<file path="src/rtl/bep_frame_sync.sv">
// bep_frame_sync: sync-word frame synchroniser for the decoded Manchester bit
// stream. Hunts for SYNC_WORD, then parses LEN, payload bytes and a CRC-8
// trailer (poly 0x07, init 0x00, MSB first). Payload bytes are forwarded as
// they complete; every frame attempt past sync ends with a frame_done status.
module bep_frame_sync #(
    parameter logic [7:0] SYNC_WORD = 8'hD5,
    parameter int         MAX_LEN   = 16,
    parameter int         TIMEOUT   = 1024
) (
    input  logic       clk,
    input  logic       rst_n,
    input  logic       bit_strobe,
    input  logic       bit_data,
    input  logic       abort,
    output logic [7:0] byte_data,
    output logic [7:0] byte_index,
    output logic       byte_valid,
    output logic       frame_done,
    output logic       frame_ok,
    output logic [1:0] frame_err,
    output logic       in_frame
);

    localparam int TW = $clog2(TIMEOUT);

    localparam logic [1:0] ERR_NONE    = 2'd0;
    localparam logic [1:0] ERR_CRC     = 2'd1;
    localparam logic [1:0] ERR_LEN     = 2'd2;
    localparam logic [1:0] ERR_TIMEOUT = 2'd3;

    typedef enum logic [1:0] {ST_HUNT, ST_LEN, ST_PAYLOAD, ST_CRC} state_t;

    state_t        state, state_nxt;
    logic [7:0]    sr, sr_nxt;
    logic [7:0]    crc, crc_nxt;
    logic [7:0]    cnt, cnt_nxt;
    logic [7:0]    len, len_nxt;
    logic [2:0]    bitcnt, bitcnt_nxt;
    // Bits seen since (re)entering HUNT, saturating at 7: a sync match needs
    // a full window of bits that all arrived while hunting.
    logic [2:0]    hunt, hunt_nxt;
    logic [TW-1:0] tcnt, tcnt_nxt;

    logic [7:0]    byte_data_nxt, byte_index_nxt;
    logic          byte_valid_nxt, frame_done_nxt, frame_ok_nxt;
    logic [1:0]    frame_err_nxt;

    logic [7:0]    sr_shift, crc_upd, cnt_inc;

    assign sr_shift = {sr[6:0], bit_data};
    assign crc_upd  = {crc[6:0], 1'b0} ^ ((crc[7] ^ bit_data) ? 8'h07 : 8'h00);
    assign cnt_inc  = cnt + 8'd1;

    // Next-state and next-output logic; priority abort > timeout > strobe.
    always_comb begin
        state_nxt      = state;
        sr_nxt         = sr;
        crc_nxt        = crc;
        cnt_nxt        = cnt;
        len_nxt        = len;
        bitcnt_nxt     = bitcnt;
        hunt_nxt       = hunt;
        tcnt_nxt       = tcnt;
        byte_data_nxt  = byte_data;
        byte_index_nxt = byte_index;
        byte_valid_nxt = 1'b0;
        frame_done_nxt = 1'b0;
        frame_ok_nxt   = frame_ok;
        frame_err_nxt  = frame_err;

        if (abort) begin
            // Silent return to HUNT; a coincident strobe is dropped.
            state_nxt  = ST_HUNT;
            sr_nxt     = 8'h00;
            crc_nxt    = 8'h00;
            cnt_nxt    = 8'h00;
            bitcnt_nxt = 3'd0;
            hunt_nxt   = 3'd0;
            tcnt_nxt   = '0;
        end else if (state != ST_HUNT && tcnt == TW'(TIMEOUT - 1) && !bit_strobe) begin
            state_nxt      = ST_HUNT;
            hunt_nxt       = 3'd0;
            tcnt_nxt       = '0;
            frame_done_nxt = 1'b1;
            frame_ok_nxt   = 1'b0;
            frame_err_nxt  = ERR_TIMEOUT;
        end else if (bit_strobe) begin
            sr_nxt   = sr_shift;
            tcnt_nxt = '0;
            if (state == ST_HUNT) begin
                if (hunt == 3'd7 && sr_shift == SYNC_WORD) begin
                    state_nxt  = ST_LEN;
                    bitcnt_nxt = 3'd0;
                    crc_nxt    = 8'h00;
                    cnt_nxt    = 8'h00;
                    hunt_nxt   = 3'd0;
                end else if (hunt != 3'd7) begin
                    hunt_nxt = hunt + 3'd1;
                end
            end else begin
                crc_nxt    = crc_upd;
                bitcnt_nxt = bitcnt + 3'd1;
                if (bitcnt == 3'd7) begin
                    case (state)
                        ST_LEN: begin
                            if (sr_shift == 8'h00) begin
                                state_nxt = ST_CRC;
                            end else if (sr_shift > 8'(MAX_LEN)) begin
                                state_nxt      = ST_HUNT;
                                hunt_nxt       = 3'd0;
                                frame_done_nxt = 1'b1;
                                frame_ok_nxt   = 1'b0;
                                frame_err_nxt  = ERR_LEN;
                            end else begin
                                len_nxt   = sr_shift;
                                state_nxt = ST_PAYLOAD;
                            end
                        end
                        ST_PAYLOAD: begin
                            byte_data_nxt  = sr_shift;
                            byte_index_nxt = cnt;
                            byte_valid_nxt = 1'b1;
                            cnt_nxt        = cnt_inc;
                            if (cnt_inc == len) begin
                                state_nxt = ST_CRC;
                            end
                        end
                        default: begin
                            // CRC trailer complete: residue over LEN..CRC must be zero.
                            state_nxt      = ST_HUNT;
                            hunt_nxt       = 3'd0;
                            frame_done_nxt = 1'b1;
                            frame_ok_nxt   = (crc_upd == 8'h00);
                            frame_err_nxt  = (crc_upd == 8'h00) ? ERR_NONE : ERR_CRC;
                        end
                    endcase
                end
            end
        end else if (state != ST_HUNT) begin
            tcnt_nxt = tcnt + TW'(1);
        end else begin
            tcnt_nxt = '0;
        end
    end

    // State, datapath and registered outputs.
    always_ff @(posedge clk) begin
        if (!rst_n) begin
            state      <= ST_HUNT;
            sr         <= 8'h00;
            crc        <= 8'h00;
            cnt        <= 8'h00;
            len        <= 8'h00;
            bitcnt     <= 3'd0;
            hunt       <= 3'd0;
            tcnt       <= '0;
            byte_data  <= 8'h00;
            byte_index <= 8'h00;
            byte_valid <= 1'b0;
            frame_done <= 1'b0;
            frame_ok   <= 1'b0;
            frame_err  <= ERR_NONE;
            in_frame   <= 1'b0;
        end else begin
            state      <= state_nxt;
            sr         <= sr_nxt;
            crc        <= crc_nxt;
            cnt        <= cnt_nxt;
            len        <= len_nxt;
            bitcnt     <= bitcnt_nxt;
            hunt       <= hunt_nxt;
            tcnt       <= tcnt_nxt;
            byte_data  <= byte_data_nxt;
            byte_index <= byte_index_nxt;
            byte_valid <= byte_valid_nxt;
            frame_done <= frame_done_nxt;
            frame_ok   <= frame_ok_nxt;
            frame_err  <= frame_err_nxt;
            in_frame   <= (state_nxt != ST_HUNT);
        end
    end

endmodule

</file>
<file path="config.mk">
export PLATFORM = asap7
export DESIGN_NAME = bep_frame_sync
export DESIGN_NICKNAME = d
export VERILOG_FILES = /design/src/rtl/bep_frame_sync.sv
export SDC_FILE = /design/constraint.sdc
export NUM_CORES = 1
export LEC_CHECK = 0
export BUFFER_PORTS_ARGS = -buffer_cell BUFx2_ASAP7_75t_R
export CAP_MARGIN = 40
export CORE_MARGIN = 2
export CORE_UTILIZATION = 60
export CORNER = BC
export CTS_BUF_LIST = BUFx4_ASAP7_75t_R BUFx8_ASAP7_75t_R BUFx16f_ASAP7_75t_R
export DETAILED_ROUTE_END_ITERATION = 16
export HOLD_SLACK_MARGIN = 2.0
export PLACE_DENSITY = 0.84
export SLEW_MARGIN = 10
export SYNTH_ARGS = -nofsm -noshare
export SYNTH_HDL_FRONTEND = slang
export SYNTH_SLANG_ARGS = --single-unit
</file>
<file path="constraint.sdc">
# times in ps, capacitances in fF
create_clock -name clk -period 720 [get_ports clk]
set_clock_uncertainty 5 [all_clocks]
set_input_delay 216 -clock clk [delete_from_list [all_inputs] [get_ports clk]]
set_output_delay 216 -clock clk [all_outputs]
set_load 3 [all_outputs]
</file>
# Yosys cells after proc, flatten, opt, wreduce, memory -nomap -nowiden
# Cells that the tools add are included.
[word_totals]
input_bits = 5
mem_count = 0
ram_bits = 0
ff_bits = 71
mem_bits_ro = 0
latch_bits = 0
[classes]
shifts = 0
mux = 48
bitwise_logic = 11
add_sub_neg = 4
div = 0
mul = 0
n_eq_ne = 17
order_cmp = 1
reduce_logical = 24
[ops]
columns = ["op", "count"]
rows = [
  ["2-to-1 mux 8 bit", 5],
  ["2-to-1 mux 2 bit", 15],
  ["2-to-1 mux 3 bit", 9],
  ["zero test 8 bit", 2],
  ["!= test 3 bit, second input constant", 5],
  ["2-to-1 mux 1 bit", 14],
  ["AND reduction 6 bit", 2],
  ["nonzero test 2 bit", 6],
  ["adder 10 x 1 -> 10 bit, second input constant", 1],
  ["== test 10 bit, second input constant", 1],
  ["inverter 1 bit", 9],
  ["adder 8 x 1 -> 8 bit, second input constant", 1],
  ["== test 8 bit", 1],
  ["== test 8 bit, second input constant", 1],
  ["greater-than comparator 8 x 5 -> 1 bit, second input constant", 1],
  ["case mux 2 bit (2 select lines)", 2],
  ["AND reduction 8 bit", 1],
  ["XOR 8 x 3 -> 8 bit", 1],
  ["AND reduction 7 bit", 1],
  ["adder 3 x 1 -> 3 bit, second input constant", 2],
  ["== test 3 bit, second input constant", 2],
  ["!= test 2 bit, second input constant", 3],
  ["case mux 3 bit (2 select lines)", 1],
  ["OR reduction 6 bit", 1],
  ["other kinds (15)", 18],
]

# Depth between registers and ports, before layout
# Gate-level depths: netlist of run 1.
[logic_depth]
word_depth = 10
ltp_mapped = 8
mapped_depth_nobuf = 6

# Worst setup path after synthesis of run 1
# No wires, ideal clock.
[synth_timing]
path_type = "input to register"
from = "in bit_strobe"
to = "reg len[2]"
setup_time_ps = 15.2
arrival_ps = 361.8
path_buffers = 1
cell_stages = 6
setup_slack_ps = 338.0
path_cell_list = "INVx1 > OR5x1 > OR4x1 > BUFx3 > NAND2x1 > OA211x2"
[synth_between]
elab_chain_cells = 4
[synth_lines]
columns = ["element", "line_no", "source"]
rows = [
  ["from (decl)", "12", "input logic bit_strobe,"],
  ["zero test 1 bit", "80", "end else if (state != ST_HUNT && tcnt == TW'(TIMEOUT - 1) && !bit_strobe) begin"],
  ["logical AND 1 bit", "80", ""],
  ["inverter 1 bit (no source line)", "--", ""],
  ["AND reduction 8 bit (no source line) *", "--", ""],
  ["to (signal assigned)", "169", "len <= len_nxt;"],
  ["to (decl)", "37", "logic [7:0] len, len_nxt;"],
]
# Every way passes the cells marked *; elsewhere a longest branch is shown, timed or not.
# A chain may end at the register's enable or synchronous reset.

# Worst setup path in the final report of run 1
[layout_timing]
from = "in bit_strobe"
to = "reg len[0]"
# Same word-level chain as after synthesis.

==> results of run 1 <==
-- synthesized netlist by cell type, drive strengths merged --
master / count / share of area (%)
BUF: 27 / 4.2
OA31: 1 / 0.42
NOR2: 9 / 1.5
XNOR2: 11 / 3.4
XOR2: 4 / 1.2
AND5: 3 / 0.68
AOI21: 12 / 2.7
DFFHQN: 71 / 40
NAND2: 41 / 7.1
OR4: 9 / 1.8
OA211: 35 / 7.9
OAI22: 9 / 2.5
AOI211: 1 / 0.34
OR3: 23 / 3.9
AO31: 1 / 0.45
OR2: 8 / 1.4
OR5: 5 / 1.1
AO21: 6 / 1.0
AND2: 16 / 2.7
INV: 46 / 3.9
OAI21: 7 / 1.6
AND3: 27 / 4.6
AO222: 1 / 0.34
AOI221: 1 / 0.40
AND4: 7 / 1.4
NAND3: 2 / 0.62
NOR3: 1 / 0.31
OA21: 11 / 2.2
-- cells by family after synthesis --
logic type	Yosys count	share of synthesized area [%]
AOI/OAI and AO/OA	85	20.0
xor gates and xnor gates	15	4.67
buffers and inverters	73	8.07
DFF	71	40.2
and+or+nand+nor	151	27.1
-- worst max-delay path: stages --
cell and delay (ps):
BUFx2 34, INVx1 41, OR5x1 66, OR4x1 63, NAND2x1 16, OA211x2 21
-- worst max path at each step --
stage                    start     end  cells past startpoint
floorplan           bit_strobe  len[2]                      6
detailed placement  bit_strobe  len[0]                      6
finish              bit_strobe  len[0]                      6
global placement    bit_strobe  len[1]                      6
CTS                 bit_strobe  len[3]                      6
global route        bit_strobe  len[0]                      6
-- cell type report --
type / instances / area (µm²)
flip-flops and latches: 71 / 20.7
inverters: 46 / 2.01
multi-input cells: 251 / 26.7
repair buffers: 26 / 1.90
clock buffers: 11 / 1.34
well taps: 66 / 1.92
fillers: 401 / 26.9
clock inverters: 5 / 0.350
-- placed cells by master (no fill, tap or decap) --
master	instances
OR3x1	23
OR5x1	5
OR4x1	8
AOI221x1	1
OR2x2	8
AO222x2	1
OA21x2	11
XOR2x2	4
NOR2x1	9
AO21x1	5
BUFx4	10
DFFHQNx1	71
AOI211x1	1
INVx1	46
BUFx16f	1
XNOR2x2	11
OAI22x1	9
AND5x1	3
AO21x2	1
NAND2x1	40
NAND2x2	1
OA31x2	1
AO31x2	1
AND3x1	27
OR4x2	1
OA211x2	35
AOI21x1	12
AND2x2	16
NOR3x1	1
AND4x1	7
OAI21x1	7
NAND3x1	2
INVx2	3
INVx3	1
INVx5	1
BUFx2	26
-- where the power goes --
part / internal (mW) / total [mW] / switching (mW)
clock network: 0.0486 / 0.104 / 0.0555
registers: 0.149 / 0.150 / 0.000911
logic: 0.00344 / 0.00961 / 0.00615
-- routing by layer --
metal,global-route usage (%),share of wire (%),vias up
M5,1.62,2.3,0
M3,13.1,51,194
M1,-,-,1381
M6,0,0,0
M2,13.7,38,1923
M4,1.94,8.4,26
M7,0,0,-
-- per-stage QoR --
step                      util (%)  total power [mW]  instances  instance area (µm²)  hold WS (ps)
after floorplan                  -             0.164        395                 51.5          32.2
after global placement        65.0             0.165        460                 53.2          34.7
after detailed placement      65.0             0.165        460                 53.2          34.7
after CTS                     67.1             0.264        476                 54.9          35.3
after global routing          67.1             0.269        476                 54.9          36.1
final                         67.1             0.263        476                 54.9          35.5
-- flip-flops by register name (all words and copies together), names as in the netlist, 2 cells and up --
| name | cells |
|---|---|
| tcnt | 10 |
| byte_data | 8 |
| byte_index | 8 |
| cnt | 8 |
| crc | 8 |
| len | 8 |
| sr | 7 |
| bitcnt | 3 |
| hunt | 3 |
| frame_err | 2 |
| state | 2 |
==> results summary, run 1 <==
The post-synthesis sequential area ratio came out at 40.2%. The count of inserted antenna diode cells came out at 0. The post-synthesis cell type count is 33. The run finished with clean final reports. The peak supply drop came out at 1.24 mV.

Once detail routing completed, the nets flagged for antenna violations numbered 0. The number of register bits inferred by synthesis is 71. The worst-case hold path end point is len[6]. From bottom edge to top edge, the die measures 13.3 µm. In this run the tool buffered the top-level ports with 26 buffer cells. The area enclosed by the die boundary is 176 µm². Summed over all failing endpoints, the final setup total negative slack is 0 ps. The number of buffers added to fix hold violations after cts came out at 0.

Measured against its own limit, the worst slew margin works out to 67.8%. In this run the worst path has a maximum fanout of 23. The total power density per cell area came out at 4800 nW/µm².

After clock tree synthesis, the repair step resized 0 gates. The arrival time reported for the critical path endpoint came out at 467 ps. The leakage power summed over all cells is 34.9 nW. The floorplan has 33 rows. The number of clock buffers inserted by TritonCTS is 9. The die width is 13.3 µm. The buffer depth of the longest clock path is 2. The required time of the critical path is 753 ps.

The estimated wirelength of the detail-placed design is 658 µm. The count of nets after finishing is 410. The number of global-route vias before repair came out at 3,195. The startpoint of the worst hold path is len[6]. The startpoint identified for the worst register-to-register timing path is state[0].

The number of cells on the worst reg-to-reg path came out at 5. The routed length on M4 is 75 µm. The total routed wirelength came out at 895 µm.

The cell sitting at the root of the clock tree is a BUFx4. The type of the most critical hold path is reg -> reg. After detailed routing, the number of remaining DRC violations is 0. The cell area that synthesis handed to floorplanning was 51.5 µm². The final weighted congestion in routability-driven placement is 0.562. The routed length per placed instance came out at 1.88 µm.

The setup path with the least slack is of type in -> reg. The endpoint identified for the worst register-to-register timing path is byte_index[4]. The register-to-register setup slack is 440 ps.

The number of ports placed on the die boundary came out at 27. The instance count along the most critical hold path is 1. The slew of the pin with the lowest slew margin is 103 ps. The post-CTS setup buffer count is 0. Prior to clock tree synthesis, the placed netlist has a worst setup slack of 238 ps.

The number of nets handed over by synthesis was 400. The average size of a mapped cell is 0.130 µm². The count of pins over their slew limit is 0. The share of cells above drive strength 1 came out at 32.4%. Setup violations remaining at the end of the flow were counted as 0. The element type at the critical path start is an input pin. The synthesis-to-layout area growth is 6.54%. The area inside the core boundary came out at 81.8 µm². The number of endpoints with negative hold slack in the final report came to 0. Setup slack closes at 287 ps. The initial core utilization is 63.0%. After the first detailed-routing iteration, the DRC count stood at 105.

Global routing finished with a remaining overflow of 0. The number of iterations in the first detailed-routing pass is 4. The vias after detailed routing came out at 3,524. The number of clock sinks is 71.

The number of max-cap violations came out at 0. The final worst-path cycle share came out at 60.2%. Static timing analysis puts the maximum clock frequency at 2310 MHz. The largest net degree at the start of global routing is 32.

The count of synthesis-stage warnings from yosys came out at 1. The first global-routing pass estimated 1490 µm of wire. The number of vias per cell came out at 7.40. The detailed-routing wirelength on M2 is 340 µm. The register clock-pin slew on the reported worst setup and hold paths came out at 16 ps. The synthesized netlist cell count is 395. In this run the number of H-tree levels came out at 3. The clock latency on the worst-skew pair came out at 47 ps.

STA classifies the critical path endpoint as a register. Setup repair after global routing left no endpoint under its margin. The global-route usage over all layers is 6.28%. The clock period minus worst slack came out at 433 ps. The TritonCTS clock tree is done. The M3 wire length came out at 458 µm.
(Power assumes the default switching activity.)
==> run 2, diff against run 1 <==
clock period = 450 ps   (was 720 ps; I/O delays follow)
==> results summary, run 2 (same netlist as run 1, synthesis figures left out) <==
The number of buffers and inverters on the critical path is 2. After detailed routing, the average wire length per cell comes to 1.88 µm. The final weighted congestion in routability-driven placement is 0.569. The slew of the pin with the lowest slew margin came out at 103 ps. The number of ports placed on the die boundary came out at 27. The longest clock path from root to sink contains 2 buffers. The highest cell delay on the worst timing path is 54 ps. The post-detailed-route DRC marker count is 0. The minimum setup slack after placement is 84.1 ps. The register clock-pin slew on the reported worst setup and hold paths is 17 ps. Max-cap violations in this run came to 0. The largest net degree at the start of global routing came out at 32. Across every metal layer, demand over resource in global routing totals 6.16%.

The capture instance of the worst register-to-register path is byte_data[5]. The detailed router put a total of 342 µm of wire on M2. STA classifies the critical path startpoint as an input pin.

0 antenna diodes ended up in the layout. Broken down by cell family, the worst path's largest delay share belongs to simple AND/OR/NAND/NOR gates. The worst hold path begins at len[7]. The number of iterations in the first detailed-routing pass came out at 4. In the detailed route, the total length drawn on M4 is 79 µm. The residual antenna-violating net count after detailed routing is 0. The die width came out at 13.3 µm. Row generation in the floorplan step produced 33 rows. The smallest clock period supported by the final layout is computed as 316 ps.

The instance count along the most critical hold path is 1. The final worst-path cycle share came out at 70.3%. The global-route wire length before repair is 1450 µm. The commonest non-fill, non-tap cell in the layout is DFFHQNx1. The area enclosed by the die boundary came out at 176 µm². The initial core utilization is 63.0%. The leakage power summed over all cells came out at 35.0 nW. In this run the tightest slew margin relative to its limit is 67.8%. For this design, the CTS-stage hold fixing added 0 buffers. Summing internal, switching and leakage power gives 0.417 mW. The die height is 13.3 µm. The tree is rooted in a BUFx4. Using the TritonRoute via totals, the vias-per-cell ratio works out to 7.20. In the layout the commonest cells are 71 x DFFHQNx1, 46 x INVx1, 40 x NAND2x1, 35 x OA211x2, 27 x AND3x1. The worst-case hold path end point is len[7].

At the worst endpoint, the required time is 483 ps. Summed over all layers, the routed wires come to 896 µm. The peak supply drop is 2.24 mV. The level count of the clock H-tree is 3.

The violation count after the first detailed-routing iteration is 116. The count of nets after finishing came out at 411. For this run, the top clock speed supported by timing is 3160 MHz. The run finished with clean final reports. The largest fanout on the critical path came out at 23.

The number of endpoints with negative hold slack in the final report is 0. The number of clock sinks came out at 71. The share of cells above drive strength 1 came out at 32.4%. The register with the most flip-flops in the final layout is tcnt. Setup violations remaining at the end of the flow were counted as 0. The number of clock buffers inserted by TritonCTS is 9. The post-route worst setup slack is 134 ps. Setup repair after global routing left no endpoint under its margin.

Once the clock tree was built, the resizer swapped 0 gates to a different size. The critical path goes through BUFx2, INVx1, OR5x1, OR4x1, NAND2x1, OA211x2. The register-to-register setup slack came out at 170 ps. The synthesis-to-layout area growth is 6.54%. In this run the worst hold path is classified as reg -> reg.

TritonCTS built the clock tree. The estimated wirelength of the detail-placed design is 655 µm. STA classifies the critical path endpoint as a register. The slowest stage of the critical path belongs to the cell OR4x1. Input and output buffers added on the ports amount to 26.

The area inside the core boundary came out at 81.8 µm². The vias after detailed routing is 3,427. The count of pins over their slew limit came out at 0.

In this run the power density over the cells is 7590 nW/µm². Measured in cells, the most critical reg-to-reg path has a length of 4. The origin of the critical flop-to-flop path is state[0]. The post-CTS setup buffer count came out at 0. The critical path is of the in -> reg type. After global routing the overflow that remains totals 0. Clock latency on the worst-skew pair, taken at its later pin, is 47 ps. The flip-flop count of the largest register, all copies and words added came out at 10. The number of global-route vias before repair came out at 3,135. The arrival time reported for the critical path endpoint is 349 ps. Summed over all nets, wire length on M3 after detailed routing comes to 453 µm. The aggregate negative setup slack is 0 ps.
[run 2: changes by cell type in the layout (fill, tap and decap cells not counted)]
cell | previous run | this run
INVx3 | 1 | 2
BUFx4 | 10 | 9
INVx2 | 3 | 2
BUFx3 | 0 | 1
[run 2: how the worst max path moves through the flow]
| stage | startpoint | end | slack, ps | cells past startpoint |
|---|---|---|---|---|
| 2_1_floorplan | bit_strobe | len[2] | 149 | 6 |
| 3_5_place_dp | bit_strobe | len[2] | 84 | 6 |
| 3_3_place_gp | bit_strobe | len[3] | 87 | 6 |
| 5_1_grt | bit_strobe | len[3] | 128 | 6 |
| 4_1_cts | bit_strobe | len[2] | 137 | 6 |
| 6_report | bit_strobe | len[2] | 134 | 6 |
[run 2: final cells by class]
class / count / area (µm²)
multi-input combinational: 251 / 26.7
sequential: 71 / 20.7
tap: 66 / 1.92
clock buffer: 10 / 1.24
timing repair buffer: 27 / 1.98
clock inverter: 5 / 0.365
inverter: 46 / 2.01
fill: 448 / 26.9
[run 2: power by group]
group	switching, mW	leakage [nW]	internal (mW)
logic	0.00983	22.1	0.00550
clock network	0.0888	1.26	0.0731
registers	0.00147	11.7	0.238
total	0.100	35.0	0.317
[run 2: layer usage]
metal	track usage [%]	share of wire [%]	vias to the layer above
M4	1.58	8.8	29
M3	12.8	51	175
M2	13.6	38	1841
M5	1.71	2.2	0
M6	0	0	0
M7	0	0	-
M1	-	-	1382
[run 2: per-stage QoR]
stage	util (%)	hold slack (ps)	area, µm²	instances
6_report	67.1	34.8	54.9	476
5_1_grt	67.1	36.4	54.9	476
4_1_cts	67.1	35.0	54.9	476
3_5_place_dp	65.1	34.6	53.3	461
3_3_place_gp	65.1	33.8	53.3	461
2_1_floorplan	-	32.2	51.5	395
[run 2: worst register-to-register path, delay by kind of cell (launching register included)]
family | cells | stage delay [ps]
flip-flops | 1 | 67
AO/OA/AOI/OAI | 1 | 38
AND/OR/NAND/NOR | 3 | 162
==> run 3, diff against run 2 <==
CORE_UTILIZATION = 54   (was 60)
PLACE_DENSITY = 0.8   (was 0.84)
clock period = 253 ps   (was 450 ps; I/O delays follow)
==> results summary, run 3 (same netlist as run 1, synthesis figures left out) <==
The vias after detailed routing is 3,621. Total power for the finished layout comes to 0.858 mW. The final setup violation count is 0. The number of core rows is 35.

Along the worst hold path, the cell count comes to 1. The largest net degree at the start of global routing came out at 28. The flip-flop count of the largest register, all copies and words added came out at 10.

STA puts the critical path data required time at 288 ps. The initial core utilization is 56.4%. The post-route worst setup slack is 18.9 ps. The area enclosed by the die boundary is 190 µm². The post-layout instance area came out at 57.8 µm².

STA classifies the critical path endpoint as a register. The number of vias per cell came out at 7.23. The count of inserted antenna diode cells is 0.

The count of pins over their slew limit is 0. IR analysis of the VDD net gives a maximum drop of 5.50 mV. The clock latency on the worst-skew pair is 48 ps. Wires add up to 974 µm. In the global route stage, M2 resource usage came out at 14.4%. The post-detailed-route DRC marker count is 0. The minimum setup slack after placement is 9.47 ps.

After the last flow step, the layout net total stands at 431. The max-slew headroom at the worst pin came out at 78.1%. The number of clock buffers inserted by TritonCTS came out at 9.

The total overflow reported by the global router is 0. The number of iterations in the first detailed-routing pass is 3. The startpoint of the worst hold path is len[6].

For this run, the number of standard cells in the final layout without fillers is 501. The cell area after placement is 55.3 µm². The number of global-route vias before repair came out at 3,327. The synthesis-to-layout area growth is 12.1%. The number of ports placed on the die boundary is 27. After clock tree synthesis, the clock-pin slew on the worst setup and hold paths is 18 ps. The number of gates given a new drive strength after cts is 0. The number of cells on the worst reg-to-reg path is 6. The routed length on M4 came out at 84 µm. The global-route M4 utilization is 1.93%.

In the final routing, the length of wire on M2 measures 389 µm. tcnt holds more flip-flops than any other register. The worst-case hold path end point is len[6]. The number of endpoints with negative hold slack in the final report came out at 0.

The critical path starts at cnt[2]. M2 is the most crowded layer. The slew of the pin with the lowest slew margin is 70.1 ps. The share of cells above drive strength 1 came out at 35.7%. The worst register-to-register path ends at in_frame. In this run the critical register-to-register path is launched from cnt[2]. Timing would allow up to 4270 MHz. The total placed cells including tap cells is 485.

At the worst endpoint, the arrival time is 269 ps. The die width is 13.8 µm. The routed length per placed instance came out at 1.94 µm. The clock period minus worst slack is 234 ps. The critical path is of the reg -> reg type. The tool flagged a number of max-cap violations equal to 0. The violation count after the first detailed-routing iteration is 84. In this run the register-to-register setup slack is 19 ps. The final weighted congestion in routability-driven placement is 0.584. The global-route wire length before repair came out at 1590 µm.

The number of buffers added to fix hold violations after cts is 0. The leakage power summed over all cells came out at 38.8 nW. The global-route usage over all layers is 6.29%. The level count of the clock H-tree is 3. The top cell types in the final layout, fill and taps aside, are 71 x DFFHQNx1, 46 x INVx1, 40 x NAND2x1, 35 x OA211x2, 27 x AND3x1. Setup repair after global routing left no endpoint under its margin. The routed design uses 482 µm of M3 wire.

The total power density per cell area came out at 14,900 nW/µm². The worst setup path is launched from a register. The number of input and output port buffers inserted is 26.

The area inside the core boundary came out at 91.3 µm². Dividing the final minimum period by the clock period gives 92.5%. The TritonCTS clock tree is done. The aggregate negative setup slack came out at 0 ps. The number of clock sinks is 71.

Leaving out fill and tap cells, the most frequent cell in the layout is DFFHQNx1. The cell sitting at the root of the clock tree is a BUFx4. The largest fanout on the critical path is 7. The min-delay analysis places its worst path in the category reg -> reg. The run finished with clean final reports. The post-CTS setup buffer count is 0. The die height came out at 13.8 µm. The detail route stage leaves a number of antenna-violating nets equal to 0.

The buffer depth of the longest clock path is 2. The M3 track demand over resource is 12.5%. The estimated wirelength of the detail-placed design is 708 µm.
run 3: cell count changes in the layout (fill, tap and decap cells not counted):
cell,before,now
INVx2,2,1
BUFx16f,1,4
BUFx3,1,18
INVx3,2,1
BUFx6f,0,3
run 3: worst max-delay path by stage:
| stage | depth (start not counted) | endpoint |
|---|---|---|
| floorplan | 6 | len[2] |
| global placement | 8 | len[2] |
| detailed placement | 8 | len[2] |
| CTS | 6 | in_frame |
| global route | 6 | state[0] |
| finish | 6 | in_frame |
run 3: power breakdown:
part           switching [mW]  internal (mW)
clock network           0.171          0.233
registers             0.00276          0.423
logic                  0.0181         0.0115
run 3: worst max-delay path, cell delays in order, from the launching register on:
cell,delay (ps)
DFFHQNx1,57
OR5x1,55
AND3x1,20
OR4x1,25
OR4x1,29
AO21x2,23
NAND2x2,10
run 3: cell type report:
class                   instances  area (µm²)
fillers                       471        33.6
clock inverters                 3       0.233
multi-input cells             251        26.7
clock buffers                  13        2.20
flip-flops and latches         71        20.7
repair buffers                 47        3.91
well taps                      70        2.04
inverters                      46        2.01
run 3: metrics by stage:
| step | util [%] | hold WS, ps |
|---|---|---|
| final | 63.2 | 33.3 |
| after global routing | 63.2 | 34.2 |
| after CTS | 63.2 | 33.6 |
| after detailed placement | 60.6 | 33.2 |
| after global placement | 60.6 | 33.2 |
| after floorplan | - | 32.2 |
run 3: metal layers:
metal / part of all wire, % / vias to the layer above
M4: 8.6 / 19
M3: 49 / 192
M2: 40 / 1987
M7: 0 / -
M1: - / 1423
M5: 1.7 / 0
M6: 0 / 0
